===== src/rtl/box_physics_pkg.sv =====
// Shared widths, FSM encoding and reset-value helpers for the N-box physics engine.
package box_physics_pkg;

    localparam int X_W  = 10;
    localparam int Y_W  = 9;
    localparam int V_W  = 8;
    localparam int CD_W = 4;
    // Signed working width for position + velocity before clamping
    localparam int C_W  = 12;

    typedef enum logic [1:0] {
        ST_IDLE,
        ST_MOVE,
        ST_COLLIDE,
        ST_DONE
    } state_t;

    function automatic logic [X_W-1:0] init_x(input int i);
        return X_W'(20 + 60 * i);
    endfunction

    function automatic logic [Y_W-1:0] init_y(input int i);
        return (i % 2 == 0) ? Y_W'(20) : Y_W'(60);
    endfunction

    function automatic logic signed [V_W-1:0] init_vx(input int i);
        return (i % 2 == 0) ? V_W'(2) : V_W'(-2);
    endfunction

    function automatic logic signed [V_W-1:0] init_vy(input int i);
        return ((i % 4) < 2) ? V_W'(-1) : V_W'(1);
    endfunction

    // Lexicographic index of unordered pair (i,j), i<j, among n boxes
    function automatic int pair_idx(input int i, input int j, input int n);
        return i * (2 * n - i - 1) / 2 + (j - i - 1);
    endfunction

endpackage


===== src/rtl/box_physics_n_pair_sequencer.sv =====
// Walks all unordered box pairs (0,1),(0,2)..(N-2,N-1), one per step.
module pair_sequencer
    import box_physics_pkg::*;
#(
    parameter int N      = 4,
    parameter int IDX_W  = 2,
    parameter int SLOT_W = 3
) (
    input  logic              clk,
    input  logic              rst,
    input  logic              start,
    input  logic              step,
    output logic [IDX_W-1:0]  pair_i,
    output logic [IDX_W-1:0]  pair_j,
    output logic [SLOT_W-1:0] slot,
    output logic              last
);

    always_ff @(posedge clk or posedge rst) begin
        if (rst) begin
            pair_i <= '0;
            pair_j <= IDX_W'(1);
        end else if (start) begin
            pair_i <= '0;
            pair_j <= IDX_W'(1);
        end else if (step && !last) begin
            if (pair_j == IDX_W'(N - 1)) begin
                pair_i <= pair_i + 1'b1;
                pair_j <= pair_i + IDX_W'(2);
            end else begin
                pair_j <= pair_j + 1'b1;
            end
        end
    end

    assign last = (pair_i == IDX_W'(N - 2)) && (pair_j == IDX_W'(N - 1));
    assign slot = SLOT_W'(pair_idx(int'(pair_i), int'(pair_j), N));

endmodule


===== src/rtl/box_physics_n.sv =====
// N-box physics engine: per-frame serial move with wall reflection, then
// serial pairwise collision with cooldown, hit counting and colour advance.
module box_physics_n
    import box_physics_pkg::*;
#(
    parameter int N         = 4,
    parameter int SCREEN_W  = 640,
    parameter int SCREEN_H  = 480,
    parameter int BOX_W     = 48,
    parameter int BOX_H     = 32,
    parameter int CD_FRAMES = 5,
    parameter int HIT_W     = 8,
    parameter int COLOR_W   = 3
) (
    input  logic                   clk,
    input  logic                   rst,
    input  logic                   frame_tick,
    input  logic                   pause,
    output logic [N*X_W-1:0]       pos_x,
    output logic [N*Y_W-1:0]       pos_y,
    output logic [N*V_W-1:0]       vel_x,
    output logic [N*V_W-1:0]       vel_y,
    output logic [N*HIT_W-1:0]     hits,
    output logic [N*COLOR_W-1:0]   color_idx,
    output logic                   busy,
    output logic                   frame_done,
    output logic                   overrun
);

    localparam int P      = N * (N - 1) / 2;
    localparam int IDX_W  = (N > 2) ? $clog2(N) : 1;
    localparam int SLOT_W = (P > 1) ? $clog2(P) : 1;

    localparam logic signed [C_W-1:0] MAX_X = C_W'(SCREEN_W - BOX_W);
    localparam logic signed [C_W-1:0] MAX_Y = C_W'(SCREEN_H - BOX_H);
    localparam logic [C_W-1:0]        BW_C  = C_W'(BOX_W);
    localparam logic [C_W-1:0]        BH_C  = C_W'(BOX_H);

    function automatic logic signed [V_W-1:0] vabs(input logic signed [V_W-1:0] v);
        return v[V_W-1] ? -v : v;
    endfunction

    function automatic logic [HIT_W-1:0] sat_inc(input logic [HIT_W-1:0] h);
        return (&h) ? h : h + 1'b1;
    endfunction

    state_t state, state_nxt;
    logic [IDX_W-1:0] box_cnt;

    logic [X_W-1:0]          px      [N];
    logic [Y_W-1:0]          py      [N];
    logic signed [V_W-1:0]   vx      [N];
    logic signed [V_W-1:0]   vy      [N];
    logic [HIT_W-1:0]        hit_cnt [N];
    logic [COLOR_W-1:0]      col     [N];
    logic [CD_W-1:0]         cd      [P];

    logic                    tick_go;
    logic [IDX_W-1:0]        seq_i, seq_j;
    logic [SLOT_W-1:0]       seq_slot;
    logic                    seq_last;

    assign tick_go = frame_tick && !pause && (state == ST_IDLE);

    pair_sequencer #(
        .N      (N),
        .IDX_W  (IDX_W),
        .SLOT_W (SLOT_W)
    ) u_seq (
        .clk    (clk),
        .rst    (rst),
        .start  (tick_go),
        .step   (state == ST_COLLIDE),
        .pair_i (seq_i),
        .pair_j (seq_j),
        .slot   (seq_slot),
        .last   (seq_last)
    );

    // Move stage: candidate position/velocity for the box selected by box_cnt
    logic [X_W-1:0]        cur_px, mv_px;
    logic [Y_W-1:0]        cur_py, mv_py;
    logic signed [V_W-1:0] cur_vx, cur_vy, mv_vx, mv_vy;
    logic signed [C_W-1:0] nx, ny;

    always_comb begin
        cur_px = px[box_cnt];
        cur_py = py[box_cnt];
        cur_vx = vx[box_cnt];
        cur_vy = vy[box_cnt];
        nx = {{(C_W-X_W){1'b0}}, cur_px} + {{(C_W-V_W){cur_vx[V_W-1]}}, cur_vx};
        ny = {{(C_W-Y_W){1'b0}}, cur_py} + {{(C_W-V_W){cur_vy[V_W-1]}}, cur_vy};

        if (nx < 0) begin
            mv_px = '0;
            mv_vx = vabs(cur_vx);
        end else if (nx > MAX_X) begin
            mv_px = MAX_X[X_W-1:0];
            mv_vx = -vabs(cur_vx);
        end else begin
            mv_px = nx[X_W-1:0];
            mv_vx = cur_vx;
        end

        if (ny < 0) begin
            mv_py = '0;
            mv_vy = vabs(cur_vy);
        end else if (ny > MAX_Y) begin
            mv_py = MAX_Y[Y_W-1:0];
            mv_vy = -vabs(cur_vy);
        end else begin
            mv_py = ny[Y_W-1:0];
            mv_vy = cur_vy;
        end
    end

    // Collide stage: overlap test on the pair currently presented by the sequencer
    logic [C_W-1:0] xi, xj, yi, yj;
    logic           overlap, hit;

    always_comb begin
        xi = C_W'(px[seq_i]);
        xj = C_W'(px[seq_j]);
        yi = C_W'(py[seq_i]);
        yj = C_W'(py[seq_j]);
        overlap = (xi < xj + BW_C) && (xj < xi + BW_C) &&
                  (yi < yj + BH_C) && (yj < yi + BH_C);
        hit = (state == ST_COLLIDE) && overlap && (cd[seq_slot] == '0);
    end

    always_comb begin
        state_nxt  = state;
        busy       = 1'b1;
        frame_done = 1'b0;
        case (state)
            ST_IDLE: begin
                busy = 1'b0;
                if (frame_tick && !pause) state_nxt = ST_MOVE;
            end
            ST_MOVE: begin
                if (box_cnt == IDX_W'(N - 1)) state_nxt = ST_COLLIDE;
            end
            ST_COLLIDE: begin
                if (seq_last) state_nxt = ST_DONE;
            end
            default: begin
                frame_done = 1'b1;
                state_nxt  = ST_IDLE;
            end
        endcase
    end

    always_ff @(posedge clk or posedge rst) begin
        if (rst) begin
            state   <= ST_IDLE;
            box_cnt <= '0;
            overrun <= 1'b0;
            for (int i = 0; i < N; i++) begin
                px[i]      <= init_x(i);
                py[i]      <= init_y(i);
                vx[i]      <= init_vx(i);
                vy[i]      <= init_vy(i);
                hit_cnt[i] <= '0;
                col[i]     <= COLOR_W'(i);
            end
            for (int k = 0; k < P; k++) cd[k] <= '0;
        end else begin
            state <= state_nxt;
            if (frame_tick && state != ST_IDLE) overrun <= 1'b1;
            case (state)
                ST_IDLE: box_cnt <= '0;
                ST_MOVE: begin
                    px[box_cnt] <= mv_px;
                    py[box_cnt] <= mv_py;
                    vx[box_cnt] <= mv_vx;
                    vy[box_cnt] <= mv_vy;
                    box_cnt     <= box_cnt + 1'b1;
                    if (box_cnt == '0) begin
                        for (int k = 0; k < P; k++)
                            if (cd[k] != '0) cd[k] <= cd[k] - 1'b1;
                    end
                end
                ST_COLLIDE: begin
                    if (hit) begin
                        vx[seq_i]      <= -vx[seq_i];
                        vy[seq_i]      <= -vy[seq_i];
                        vx[seq_j]      <= -vx[seq_j];
                        vy[seq_j]      <= -vy[seq_j];
                        hit_cnt[seq_i] <= sat_inc(hit_cnt[seq_i]);
                        hit_cnt[seq_j] <= sat_inc(hit_cnt[seq_j]);
                        col[seq_i]     <= col[seq_i] + 1'b1;
                        col[seq_j]     <= col[seq_j] + 1'b1;
                        cd[seq_slot]   <= CD_W'(CD_FRAMES);
                    end
                end
                default: ;
            endcase
        end
    end

    for (genvar g = 0; g < N; g++) begin : g_flat
        assign pos_x[g*X_W +: X_W]             = px[g];
        assign pos_y[g*Y_W +: Y_W]             = py[g];
        assign vel_x[g*V_W +: V_W]             = vx[g];
        assign vel_y[g*V_W +: V_W]             = vy[g];
        assign hits[g*HIT_W +: HIT_W]          = hit_cnt[g];
        assign color_idx[g*COLOR_W +: COLOR_W] = col[g];
    end

endmodule


===== config.mk =====
export PLATFORM = ihp-sg13g2
export DESIGN_NAME = box_physics_n
export DESIGN_NICKNAME = d
export VERILOG_FILES = /design/src/rtl/box_physics_pkg.sv /design/src/rtl/box_physics_n_pair_sequencer.sv /design/src/rtl/box_physics_n.sv
export SDC_FILE = /design/constraint.sdc
export NUM_CORES = 1
export LEC_CHECK = 0
export CAP_MARGIN = 30
export CELL_PAD_IN_SITES_DETAIL_PLACEMENT = 1
export CELL_PAD_IN_SITES_GLOBAL_PLACEMENT = 1
export CORE_ASPECT_RATIO = 0.9
export CORE_MARGIN = 20
export CORE_UTILIZATION = 55
export DETAILED_ROUTE_END_ITERATION = 12
export DONT_BUFFER_PORTS = 1
export PLACE_DENSITY_LB_ADDON = 0.1
export SLEW_MARGIN = 20
export SYNTH_ARGS = -nofsm -noshare
export SYNTH_HDL_FRONTEND = slang
export SYNTH_SLANG_ARGS = --single-unit

===== constraint.sdc =====
create_clock -name clk -period 12.6 [get_ports clk]
set_input_delay 1.26 -clock clk [delete_from_list [all_inputs] [get_ports clk]]
set_output_delay 1.26 -clock clk [all_outputs]
set_load 0.02 [all_outputs]

# Word-level counts from Yosys, hierarchy flattened
# Cells that the tools add are included.
[word_totals]
register_bits = 217
out_inout_bits = 187
wordCells = 270
[op_classes]
n_reduce_logical = 43
order_cmp = 16
eq_ne = 16
muxes = 117
n_mul = 1
bitwise_logic = 8
addsub = 34
[op_table]
columns = ["op", "count"]
rows = [
  ["bitwise mux 32 bit", 8],
  ["2-to-1 mux 8 bit", 27],
  ["binary-select mux 8 bit (select 2 bit)", 8],
  ["one-hot mux 32 bit (2 select lines)", 2],
  ["2-to-1 mux 10 bit", 9],
  ["2-to-1 mux 9 bit", 9],
  ["2-to-1 mux 32 bit", 2],
  ["negator 8 bit", 8],
  ["binary-select mux 10 bit (select 2 bit)", 3],
  ["binary-select mux 9 bit (select 2 bit)", 3],
  ["demux 8 bit (select 2 bit)", 3],
  ["2-to-1 mux 24 bit", 2],
  ["one-hot mux 24 bit (2 select lines)", 1],
  ["bitwise mux 40 bit", 1],
  ["bitwise mux 36 bit", 1],
  ["2-to-1 mux 4 bit", 9],
  ["multiplier 3 x 32 -> 32 bit", 1],
  ["subtractor 32 x 2 -> 32 bit, second input constant", 1],
  ["bitwise mux 12 bit", 2],
  ["AND reduction 4 bit", 6],
  ["nonzero test 4 bit", 6],
  ["subtractor 4 x 1 -> 4 bit, second input constant", 6],
  ["adder 10 x 6 -> 11 bit, second input constant", 2],
  ["< comparator 10 x 11 -> 1 bit", 2],
  ["50 further kinds", 113],
]

# Depth between registers and ports, before layout
# Gate-level depths: netlist of the first run.
[logic_depth]
ltp_word = 15
mapped_depth = 20
ltp_nobuf = 12

# Hierarchy
# A second synthesis of the first run with hierarchy kept.
[hier_totals]
hier_cells = 2004
area_unflattened_um2 = 31619.3
[by_module_without_submodules]
columns = ["mod", "area_per_inst_um2", "instances", "cells_each"]
rows = [
  ["box_physics_n", 31114.9, 1, 1969],
  ["pair_sequencer", 504.4, 1, 35],
]

# Worst setup path before layout of the first run
# No wires, ideal clock.
[synth_timing]
kind = "reg-to-reg"
from = "register u_seq.pair_i[0]"
to = "register vx (netlist bit vel_x[7])"
stages_incl_launch_ff = 19
required_ns = 12.478
path_buffers = 6
arrival_time_ns = 2.292
setup_slack_ns = 10.186
path_cell_list = "dfrbpq_1 buf_8 mux4_1 buf_4 inv_1 a221oi_1 buf_1 mux2_1 a21oi_1 a21oi_1 or4_1 or4_1 buf_1 a21oi_1 buf_4 and2_1 buf_2 mux2_1 mux2_1"
[synth_between]
elab_chain_cells = 14
word_cells_on_any_way = 46
classes_between = "9 x add/sub; 1 x mul; 6 x order compare; 1 x eq/ne; 18 x mux; 3 x bitwise; 8 x reduce/logical"
[synth_rtl]
columns = ["element", "line_no", "text"]
rows = [
  ["start, declared", "box_physics_n_pair_sequencer.sv:13", "output logic [IDX_W-1:0] pair_i,"],
  ["start signal, assigned", "box_physics_n_pair_sequencer.sv:28", "pair_i <= pair_i + 1'b1;"],
  ["subtractor 4 x 2 -> 5 bit", "box_physics_pkg.sv:36", "return i * (2 * n - i - 1) / 2 + (j - i - 1);"],
  ["subtractor 32 x 2 -> 32 bit", "box_physics_pkg.sv:36", ""],
  ["multiplier 3 x 32 -> 32 bit", "box_physics_pkg.sv:36", ""],
  ["bitwise AND 1 bit (no source line)", "--", ""],
  ["adder 3 x 1 -> 3 bit (no source line)", "--", ""],
  ["adder 3 bit", "box_physics_pkg.sv:36", ""],
  ["inverter 3 -> 4 bit (implied by the code)", "box_physics_n.sv:128", "hit = (state == ST_COLLIDE) && overlap && (cd[seq_slot] == '0);"],
  ["binary-select mux 4 bit (select 3 bit)", "box_physics_n.sv:128", ""],
  ["2-to-1 mux 4 bit (implied by the code) (2 in a row)", "box_physics_n.sv:128", ""],
  ["zero test 4 bit", "box_physics_n.sv:128", ""],
  ["logical AND 1 bit", "box_physics_n.sv:128", ""],
  ["inequality test 2 bit (no source line)", "--", ""],
  ["AND reduction 2 bit (no source line)", "--", ""],
  ["end signal, assigned by index", "box_physics_n.sv:161", "vx[i] <= init_vx(i);"],
  ["end signal, assigned by index", "box_physics_n.sv:175", "vx[box_cnt] <= mv_vx;"],
  ["end signal, assigned by index", "box_physics_n.sv:185", "vx[seq_i] <= -vx[seq_i];"],
  ["end, declared", "box_physics_n.sv:52", "logic signed [V_W-1:0] vx [N];"],
]
# Several ways; a longest one is shown, not always the timed one. The select of a mux whose other input is x is not followed.
# A chain may end at the register's enable or synchronous reset.

# Worst setup path after layout of the first run
[layout_timing]
from = "register u_seq.pair_i[1]"
to = "register hit_cnt (netlist bit hits[17])"
[layout_between]
elab_chain_cells = 13
word_cells_on_any_way = 45
classes_between = "9 x add/sub; 1 x mul; 6 x order compare; 17 x mux; 3 x bitwise; 9 x reduce/logical"
[layout_rtl]
columns = ["element", "line_no", "text"]
rows = [
  ["subtractor 4 x 2 -> 5 bit", "box_physics_pkg.sv:36", ""],
  ["subtractor 32 x 2 -> 32 bit", "box_physics_pkg.sv:36", ""],
  ["multiplier 3 x 32 -> 32 bit", "box_physics_pkg.sv:36", ""],
  ["bitwise AND 1 bit (no source line)", "--", ""],
  ["adder 3 x 1 -> 3 bit (no source line)", "--", ""],
  ["adder 3 bit", "box_physics_pkg.sv:36", ""],
  ["inverter 3 -> 4 bit (implied by the code)", "box_physics_n.sv:128", ""],
  ["binary-select mux 4 bit (select 3 bit)", "box_physics_n.sv:128", ""],
  ["2-to-1 mux 4 bit (implied by the code) (2 in a row)", "box_physics_n.sv:128", ""],
  ["zero test 4 bit", "box_physics_n.sv:128", ""],
  ["logical AND 1 bit", "box_physics_n.sv:128", ""],
  ["AND reduction 2 bit (no source line)", "--", ""],
  ["end signal, assigned by index", "box_physics_n.sv:189", "hit_cnt[seq_i] <= sat_inc(hit_cnt[seq_i]);"],
  ["end signal, assigned by index", "box_physics_n.sv:190", "hit_cnt[seq_j] <= sat_inc(hit_cnt[seq_j]);"],
  ["end, declared", "box_physics_n.sv:54", "logic [HIT_W-1:0] hit_cnt [N];"],
]
# Several ways; a longest one is shown, not always the timed one. The select of a mux whose other input is x is not followed.

==> results.py, run 1 <==
metrics = {
    "run_status": {
        "run_status": "finished, final reports clean",
    },
    "placement": {
        "gp_congestion": 0.530,
        "placement.io_buffers": 0,
        "dpl.hpwl_um": 67800,
    },
    "grt": {
        "grt_start_max_net_pins": 9,
        "gr-total-overflow": 0,
        "grt_pass1_vias": 15500,
        "grt_pass1_wl_um": 125000,
        "grt_usage_pct": 13.8,
        "antenna_found_initial": 0,
    },
    "sta": {
        "clock-skew-final_ns": 0.0130,
        "fmax_mhz": 244,
        "max-slew-margin-rel_pct": 70.6,
        "setup_viol": 0,
        "finalCritPeriodShare_pct": 32.5,
        "hold_viol": 0,
        "tightest_slew_ns": 0.738,
        "grt_setup_unrepaired": "false",
        "slew_viol_final": 0,
        "fin_crit_ns": 4.10,
        "drv_fanout": 0,
        "setup-tns-final_ns": 0,
    },
    "setup_path": {
        "crit_buf_inv": 10,
        "cp_cell_sequence": "buf_1 > buf_1 > buf_1 > buf_1 > mux4_1 > nand2_1 > nor2_1 > or2_1 > nand3_1 > or4_1 > or4_1 > a21oi_1 > buf_1 > buf_1 > buf_1 > buf_1 > buf_1 > buf_1 > a22oi_1",
        "crit_path_max_fanout": 8,
        "r2r_cells": 19,
        "endpoint_kind": "flip-flop",
        "cp_top_family": "buffers and inverters",
        "timing.critical_path.mode_cell": "buf_1",
        "max_stage_delay_ns": 0.33,
        "cp.required_ns": 12.78,
        "crit_arrival_ns": 4.28,
        "worstSetupPathType": "flip-flop to flip-flop",
        "cp_slowest_cell": "mux4_1",
        "crit_cells": 19,
        "start_kind": "flip-flop",
    },
    "route": {
        "first_iter_violations": 1027,
        "wirelength_um": 85300,
        "dr.pass1.iters": 5,
        "drc": 0,
        "via_count": 15200,
        "vias_per_cell": 7.81,
        "wl_per_cell_um": 43.8,
        "ant_nets": 0,
    },
    "final_layout": {
        "fillers": 3611,
        "drive_gt1_share_pct": 3.59,
        "areaGrowthSynthToFinish_pct": 0.398,
        "fin_nets": 1953,
        "diodes": 0,
        "post-route-util_pct": 56.7,
        "register_area_um2": 10600,
        "multi_input_area_um2": 17600,
    },
    "clocking": {
        "clock-sinks": 217,
        "clk-insertion-delay-late_ns": 0.33,
        "cts_tree": "done",
        "ctsHtreeMaxLevel": 2,
        "cts_buffers": 33,
        "ctsHoldBuffers": 0,
        "cts_resized": 0,
        "cts_setup_buffers": 0,
        "cts_root_buf": "buf_8",
        "clkTransAtPathRegs_ns": 0.03,
        "clk_path_buf_depth": 3,
    },
    "synthesis": {
        "synth_seq_area_share_pct": 33.3,
        "post-synth-top-area-cell": "dfrbpq_1",
        "yosysWarnings": 1,
        "synth.net_count": 1980,
        "avgSynthCellArea_um2": 16.2,
        "synth.area.top_cells": "dfrbpq_1, mux4_1, mux2_1",
        "ys.flop_type": "dfrbpq_1",
        "synth_cells": 1976,
        "synth_cell_types": 40,
        "synth_area_um2": 31900,
        "synth_top_cell_area_share_pct": 33.3,
        "ys_ff_latch": 217,
    },
    "floorplan": {
        "rows": 59,
        "fp.dieArea_um2": 79000,
        "n_tap_cell": 0,
        "initial_utilization_pct": 56.5,
        "boundaryPins": 191,
        "die_y_um": 269,
        "core_um2": 56500,
        "dieWidth_um": 294,
    },
    "job": {
        "cap_violations": 0,
    },
    "min_path": {
        "min_path_cells": 0,
        "hp-class": "flip-flop to flip-flop",
    },
}
-- cells by family after synthesis --
| family | Yosys count | synth area share [%] |
|---|---|---|
| muxes | 224 | 21.1 |
| and+or+nand+nor | 582 | 16.0 |
| AOI/OAI and AO/OA | 437 | 14.1 |
| xor gates and xnor gates | 87 | 3.95 |
| DFF | 217 | 33.3 |
| buffers and inverters | 429 | 11.5 |
-- registers in the layout, summed over array words and instances (netlist names) --
signal and count:
cd 24, vel_x 32, box_cnt 2, hits 32, pos_x 40, overrun 1, u_seq.pair_j 2, u_seq.pair_i 2
vel_y 32, state 2, color_idx 12, pos_y 36
-- final cells by class --
type	count	share of cell area [%]
multi-input cells	1330	55.0
inverters	174	2.97
clock inverters	1	0.0170
clock buffers	34	4.47
flip-flops and latches	217	33.2
repair buffers	193	4.37
-- worst paths after layout --
kind,startpoint,end,slack [ns]
min in group asynchronous,rst,vel_x[21],1.21
max reg2reg,u_seq.pair_i[1],hits[17],8.50
min,vel_y[8],vel_y[8],0.25
max,u_seq.pair_i[1],hits[17],8.50
min reg2reg,vel_y[8],vel_y[8],0.25
max in group asynchronous,rst,pos_y[24],10.16
-- routing by layer --
layer | global-route usage [%] | up-vias | routed length (um)
Metal1 | - | 7190 | -
Metal2 | 32.0 | 7587 | 41600
Metal3 | 23.4 | 441 | 40500
Metal4 | 0.404 | 4 | 3110
Metal5 | 0 | - | 68
-- per-stage QoR --
step | setup slack (ns) | instances | hold WS, ns | instance area [um^2]
global placement | 8.83 | 1914 | 0.236 | 30600
floorplan | 7.46 | 1976 | 0.245 | 31900
detailed placement | 8.63 | 1914 | 0.240 | 30600
CTS | 8.62 | 1949 | 0.247 | 32100
global route | 8.26 | 1949 | 0.261 | 32100
finish | 8.50 | 1949 | 0.246 | 32100
-- cells in the mapped netlist, types with 2 or more instances --
cell and number:
nor4_1 9, nand2_1 119, nand2b_1 46, mux2_1 82, nand3_1 49, dfrbpq_1 217, xnor2_1 64, nor2_2 10
a22oi_1 127, nor2_1 129, or2_1 26, inv_1 171, or3_1 9, buf_8 27, mux2_2 8, a21o_1 26
a21oi_2 3, nand3b_1 22, mux4_1 134, buf_1 154, nand2_2 6, nor2b_2 2, inv_2 3, a21oi_1 81
buf_16 4, nand4_1 15, buf_4 26, xor2_1 23, a221oi_1 37, o21ai_1 163, or4_1 6, nor3_1 28
nor2b_1 46, and3_1 10, buf_2 44, and2_1 46
-- layout by cell type, fill, tap and decap left out, drive strengths merged, types with 46 or more instances in the layout --
cell type / instances
buf: 227
dfrbpq: 217
inv: 175
o21ai: 163
nor2: 139
mux4: 134
a22oi: 127
nand2: 125
mux2: 90
a21oi: 84
xnor2: 64
nand3: 49
nor2b: 48
nand2b: 46
and2: 46
Power of run 1 is left out: the tool's default activity adds up to more than one toggle a clock period on the data nets, which glitch-free logic cannot reach.
==> run 2, diff against run 1 <==
--- a/config.mk
+++ b/config.mk
@@ -5,12 +5,13 @@
 export SDC_FILE = /design/constraint.sdc
 export NUM_CORES = 1
 export LEC_CHECK = 0
+export ABC_AREA = 1
 export CAP_MARGIN = 30
 export CELL_PAD_IN_SITES_DETAIL_PLACEMENT = 1
 export CELL_PAD_IN_SITES_GLOBAL_PLACEMENT = 1
 export CORE_ASPECT_RATIO = 0.9
 export CORE_MARGIN = 20
-export CORE_UTILIZATION = 55
+export CORE_UTILIZATION = 49
 export DETAILED_ROUTE_END_ITERATION = 12
 export DONT_BUFFER_PORTS = 1
 export PLACE_DENSITY_LB_ADDON = 0.1
==> constraint.sdc (replaced) <==
create_clock -name clk -period 3.9 [get_ports clk]
set_input_delay 0.39 -clock clk [delete_from_list [all_inputs] [get_ports clk]]
set_output_delay 0.39 -clock clk [all_outputs]
set_load 0.02 [all_outputs]
==> run 2 against run 1 <==
  * First-iteration DRC count up 12%
  * Global-route usage up 0.53 points
  * Clock-buffer cell count unchanged
  * Cell count up 24%
  * Flip-flop and latch count unchanged
  * Via count up 14%
  * Maximum frequency up 18%
  * Critical path type unchanged
  * Highest routed layer unchanged
==> results.py, run 2 <==
metrics = {
    "run_status": {
        "run_status": "finished, final reports clean",
    },
    "synthesis": {
        "yosysWarnings": 1,
        "synth.net_count": 2403,
        "synth_area_um2": 30100,
        "ys.flop_type": "dfrbpq_1",
        "synth_cell_types": 37,
        "yosysMostFrequentCell": "nand2_1",
        "synth_top_cell_area_share_pct": 35.3,
        "synth_cells": 2399,
        "synth_common_cells": "nand2_1, nor2_1, dfrbpq_1, inv_1, a22oi_1",
        "synth.area.top_cells": "dfrbpq_1, nand2_1, a22oi_1",
        "post-synth-top-area-cell": "dfrbpq_1",
        "avgSynthCellArea_um2": 12.6,
        "synth_seq_area_share_pct": 35.3,
        "ys_ff_latch": 217,
    },
    "route": {
        "wl_metal3_um": 43300,
        "drc": 0,
        "first_iter_violations": 1155,
        "dr.pass1.iters": 5,
        "routed.top_layer": "Metal5",
        "wl_metal4_um": 4690,
        "wl_metal2_um": 44500,
        "vias_per_cell": 7.14,
        "via_count": 17300,
        "wl_per_cell_um": 38.2,
        "ant_nets": 0,
        "wirelength_um": 92700,
    },
    "floorplan": {
        "initial_utilization_pct": 50.0,
        "rows": 61,
        "boundaryPins": 191,
        "n_tap_cell": 0,
        "core_um2": 60200,
        "dieWidth_um": 301,
        "die_y_um": 275,
        "fp.dieArea_um2": 82900,
    },
    "setup_path": {
        "cp_cell_sequence": "inv_2 > nor2_1 > buf_1 > buf_1 > buf_1 > a22oi_1 > and3_1 > inv_1 > a21o_1 > nand2_1 > a22oi_1 > nand2_1 > nor2_1 > nand2_1 > nor2_1 > buf_1 > nand2_1 > o21ai_1",
        "r2r_start": "u_seq.pair_j[0]",
        "crit_path_max_fanout": 8,
        "reg2reg_to": "color_idx[3]",
        "worstSetupPathType": "flip-flop to flip-flop",
        "crit_arrival_ns": 3.66,
        "endpoint_kind": "flip-flop",
        "cp-startpoint": "u_seq.pair_j[0]",
        "max_stage_delay_ns": 0.47,
        "cp_slowest_cell": "nor2_1",
        "cp.required_ns": 4.08,
        "cp_top_family": "simple AND/OR/NAND/NOR gates",
        "r2r_slack_ns": 0.42,
        "crit_buf_inv": 6,
        "start_kind": "flip-flop",
        "r2r_cells": 18,
    },
    "placement": {
        "dpl.hpwl_um": 73600,
        "gp_congestion": 0.528,
        "placement.io_buffers": 0,
    },
    "grt": {
        "grt_pass1_wl_um": 137000,
        "grt_usage_pct": 14.3,
        "grt_pass1_vias": 17500,
        "gr-total-overflow": 0,
        "grt_start_max_net_pins": 9,
        "antenna_found_initial": 0,
    },
    "job": {
        "cap_violations": 0,
    },
    "final_layout": {
        "final_cell_mix": "nand2_1, nor2_1, inv_1, dfrbpq_1, a22oi_1",
        "drive_gt1_share_pct": 4.58,
        "areaGrowthSynthToFinish_pct": 2.06,
        "fin_nets": 2430,
        "largest_reg_flops": 40,
        "final_common_cell": "nand2_1",
        "diodes": 0,
        "post-route-util_pct": 51.0,
    },
    "sta": {
        "grt_setup_unrepaired": "false",
        "fin_crit_ns": 3.48,
        "setup-tns-final_ns": 0,
        "hold_slack_ns": 0.204,
        "fmax_mhz": 288,
        "drv_fanout": 0,
        "max-slew-margin-rel_pct": 75.6,
        "setup_viol": 0,
        "clock-skew-final_ns": 0.0152,
        "hold_viol": 0,
        "tightest_slew_ns": 0.612,
        "slew_viol_final": 0,
        "finalCritPeriodShare_pct": 89.2,
    },
    "clocking": {
        "clk_path_buf_depth": 3,
        "cts_tree": "done",
        "ctsHtreeMaxLevel": 2,
        "cts_setup_buffers": 0,
        "clk-insertion-delay-late_ns": 0.33,
        "cts_root_buf": "buf_8",
        "ctsHoldBuffers": 0,
        "clock-sinks": 217,
        "cts_resized": 0,
        "clkTransAtPathRegs_ns": 0.03,
        "cts_buffers": 33,
    },
    "min_path": {
        "min_path_cells": 1,
        "hp-start": "frame_tick",
        "min_to": "overrun",
        "hp-class": "input port to flip-flop",
    },
}
[run 2: changes by cell type in the layout (fill, tap and decap cells not counted), sizes merged, moves of 15 or more]
cell	before	now
inv	175	232
nand2	125	510
a21oi	84	186
a22oi	127	204
mux2	90	10
nor2b	48	28
nor2	139	262
mux4	134	0
nand3b	22	1
a21o	26	11
and3	10	36
or2	27	8
nand3	49	103
[run 2: worst max-delay path by stage]
stage	end	cells past startpoint
floorplan	box_cnt[0]	1
global route	color_idx[3]	17
CTS	color_idx[3]	18
finish	color_idx[3]	18
detailed placement	hits[5]	16
global placement	color_idx[3]	18
[run 2: routing by layer]
metal,vias to the layer above,global-route usage (%)
Metal1,8173,-
Metal2,8496,33.3
Metal3,635,24.2
Metal4,16,0.418
Metal5,-,0
[run 2: through the flow]
step / setup WS, ns / area, um^2 / cells
CTS: 0.508 / 30700 / 2426
global route: 0.192 / 30700 / 2426
global placement: 0.613 / 29300 / 2391
detailed placement: 0.568 / 29300 / 2391
floorplan: 1.44 / 30100 / 2399
finish: 0.423 / 30700 / 2426
[run 2: area by class of cell]
cell class	instances	area, um^2
fill	4423	29500
multi-input combinational	1743	15900
sequential	217	10600
timing repair buffer	200	1460
clock buffer	34	1430
inverter	231	1310
clock inverter	1	5.44
[run 2: cell families after synthesis]
family                    share of synthesized area (%)
AOI/OAI and AO/OA                                  20.1
buffers and inverters                              11.9
muxes                                             0.603
and+or+nand+nor                                    28.1
xor gates and xnor gates                           3.86
DFF                                                35.3
Power of run 2 is left out for the same reason.
==> run 3, diff against run 2 <==
--- a/config.mk
+++ b/config.mk
@@ -6,16 +6,18 @@
 export NUM_CORES = 1
 export LEC_CHECK = 0
 export ABC_AREA = 1
+export ABC_CLOCK_PERIOD_IN_PS = 4300
 export CAP_MARGIN = 30
 export CELL_PAD_IN_SITES_DETAIL_PLACEMENT = 1
 export CELL_PAD_IN_SITES_GLOBAL_PLACEMENT = 1
 export CORE_ASPECT_RATIO = 0.9
 export CORE_MARGIN = 20
-export CORE_UTILIZATION = 49
+export CORE_UTILIZATION = 53
 export DETAILED_ROUTE_END_ITERATION = 12
 export DONT_BUFFER_PORTS = 1
 export PLACE_DENSITY_LB_ADDON = 0.1
 export SLEW_MARGIN = 20
 export SYNTH_ARGS = -nofsm -noshare
 export SYNTH_HDL_FRONTEND = slang
+export SYNTH_HIERARCHICAL = 1
 export SYNTH_SLANG_ARGS = --single-unit
==> constraint.sdc (replaced) <==
create_clock -name clk -period 4.3 [get_ports clk]
set_input_delay 0.43 -clock clk [delete_from_list [all_inputs] [get_ports clk]]
set_output_delay 0.43 -clock clk [all_outputs]
set_load 0.02 [all_outputs]
==> run 3 against run 2 <==
  * Via count increased by 1.5%
  * Flip-flop and latch count stayed put
  * Core utilization up 4.6 points
  * Critical path type unchanged
  * First-iteration DRC count grew 5.6%
==> results.py, run 3 <==
metrics = {
    "route": {
        "routed.top_layer": "Metal5",
        "wl_metal3_um": 41200,
        "drc": 0,
        "ant_nets": 0,
        "wirelength_um": 89700,
        "vias_per_cell": 7.07,
        "wl_metal2_um": 43900,
        "wl_metal4_um": 4430,
        "first_iter_violations": 1220,
        "via_count": 17600,
        "dr.pass1.iters": 5,
        "wl_per_cell_um": 36.1,
    },
    "min_path": {
        "hp-class": "flip-flop to flip-flop",
        "min_path_cells": 0,
        "hp-start": "vel_y[8]",
        "min_to": "vel_y[8]",
    },
    "synthesis": {
        "synth_cell_types": 34,
        "post-synth-top-area-cell": "dfrbpq_1",
        "synth_seq_area_share_pct": 35.4,
        "synth.area.top_cells": "dfrbpq_1, nand2_1, a22oi_1",
        "synth_cells": 2444,
        "ys.flop_type": "dfrbpq_1",
        "ys_ff_latch": 217,
        "synth_common_cells": "nand2_1, nor2_1, inv_1, dfrbpq_1, a22oi_1",
        "synth_area_um2": 30000,
        "avgSynthCellArea_um2": 12.3,
        "yosysWarnings": 4,
        "synth.net_count": 2448,
        "yosysMostFrequentCell": "nand2_1",
        "synth_top_cell_area_share_pct": 35.4,
    },
    "setup_path": {
        "crit_arrival_ns": 4.03,
        "timing.critical_path.mode_cell": "nand3_1",
        "start_kind": "flip-flop",
        "endpoint_kind": "flip-flop",
        "r2r_slack_ns": 0.46,
        "crit_cells": 25,
        "cp_top_family": "simple AND/OR/NAND/NOR gates",
        "cp_slowest_cell": "buf_1",
        "r2r_start": "box_cnt[1]",
        "crit_path_max_fanout": 8,
        "max_stage_delay_ns": 0.28,
        "reg2reg_to": "vel_x[14]",
        "crit_buf_inv": 6,
        "r2r_cells": 25,
        "cp.required_ns": 4.49,
        "worstSetupPathType": "flip-flop to flip-flop",
    },
    "clocking": {
        "cts_root_buf": "buf_8",
        "cts_tree": "done",
        "ctsHoldBuffers": 0,
        "ctsHtreeMaxLevel": 2,
        "cts_setup_buffers": 0,
        "clock-sinks": 217,
        "clkTransAtPathRegs_ns": 0.03,
        "clk-insertion-delay-late_ns": 0.32,
        "cts_buffers": 33,
        "clk_path_buf_depth": 3,
        "cts_resized": 0,
    },
    "sta": {
        "tightest_slew_ns": 0.701,
        "clock-skew-final_ns": 0.0138,
        "max-slew-margin-rel_pct": 72.1,
        "drv_fanout": 0,
        "fin_crit_ns": 3.84,
        "setup-tns-final_ns": 0,
        "hold_viol": 0,
        "finalCritPeriodShare_pct": 89.2,
        "fmax_mhz": 261,
        "grt_setup_unrepaired": "false",
        "setup_viol": 0,
        "slew_viol_final": 0,
    },
    "placement": {
        "dpl.hpwl_um": 71900,
        "placement.io_buffers": 0,
        "gp_congestion": 0.521,
    },
    "floorplan": {
        "n_tap_cell": 0,
        "initial_utilization_pct": 53.7,
        "dieWidth_um": 291,
        "die_y_um": 266,
        "boundaryPins": 191,
        "rows": 59,
        "core_um2": 55900,
        "fp.dieArea_um2": 77300,
    },
    "final_layout": {
        "largest_reg_flops": 40,
        "drive_gt1_share_pct": 3.94,
        "fin_nets": 2490,
        "final_cell_mix": "nand2_1, nor2_1, inv_1, dfrbpq_1, buf_1",
        "areaGrowthSynthToFinish_pct": 3.60,
        "diodes": 0,
        "final_common_cell": "nand2_1",
    },
    "grt": {
        "grt_start_max_net_pins": 9,
        "grt_pass1_vias": 17300,
        "grt_usage_pct": 14.9,
        "antenna_found_initial": 0,
        "gr-total-overflow": 0,
        "grt_pass1_wl_um": 133000,
    },
    "run_status": {
        "run_status": "finished, final reports clean",
    },
    "job": {
        "cap_violations": 0,
    },
}
## run 3: cell types whose count changed after synthesis, sizes merged, moves of 4 or more
| cell | delta |
|---|---|
| nand2 | +76 |
| nor2b | +45 |
| a21oi | -34 |
| nand2b | -11 |
| o21ai | -10 |
| nor2 | -9 |
| a221oi | -7 |
| a22oi | -7 |
| nor3 | -6 |
| nand3b | +5 |
| and3 | +4 |
| buf | -4 |
| nand4 | +4 |
## run 3: cell families (layout without fill, tap and decap cells)
family	after synthesis	in the layout	share of synthesized area (%)
buffers and inverters	435	477	10.8
multiplexers	8	8	0.484
XOR/XNOR	83	83	4.01
AO/OA/AOI/OAI	549	549	18.4
flip-flops	217	217	35.4
AND/OR/NAND/NOR	1152	1152	30.9
## run 3: stage by stage
step / hold WS (ns) / worst slack (ns) / cells / utilization [%] / instance area, um^2
after global routing: 0.203 / 0.149 / 2486 / 55.7 / 31100
after global placement: 0.214 / 0.609 / 2451 / 53.1 / 29700
after CTS: 0.217 / 0.536 / 2486 / 55.7 / 31100
final: 0.230 / 0.463 / 2486 / 55.7 / 31100
after detailed placement: 0.223 / 0.551 / 2451 / 53.1 / 29700
after floorplan: 0.246 / 0.0546 / 2444 / - / 30000
## run 3: worst register-to-register path, stage by stage, from the launching register on
cell and delay, ns:
dfrbpq_1 0.25, buf_1 0.28, nor2_2 0.17, buf_1 0.27
buf_1 0.21, nand2_2 0.05, nand2_2 0.05, nor2_1 0.17
nor2_2 0.09, a21oi_2 0.10, o21ai_1 0.11, nand2_2 0.05
nand3_1 0.10, nand3_1 0.08, nand3_1 0.18, nand4_1 0.14
nand3_1 0.26, buf_1 0.24, inv_8 0.04, buf_1 0.18
nor2_2 0.14, nand3_1 0.07, nand3_1 0.28, nand2_1 0.10
nand2_1 0.07, nand2_1 0.04
## run 3: worst max-delay path by stage
stage | from | endpoint
floorplan | rst | box_cnt[0]
global placement | box_cnt[1] | vel_x[15]
detailed placement | box_cnt[0] | vel_x[14]
CTS | box_cnt[0] | vel_x[14]
global route | box_cnt[0] | vel_x[30]
finish | box_cnt[1] | vel_x[14]
## run 3: area by class of cell
cell class	instances	area, um^2
inverters	231	1330
fillers	4096	24800
multi-input cells	1792	16200
clock inverters	1	5.44
repair buffers	211	1550
flip-flops and latches	217	10600
clock buffers	34	1430
## run 3: per-layer routing
layer,vias to the layer above,track usage (%)
Metal1,8255,-
Metal2,8644,36.4
Metal3,664,24.3
Metal4,18,0.413
Metal5,-,0
Power of run 3 is left out for the same reason.
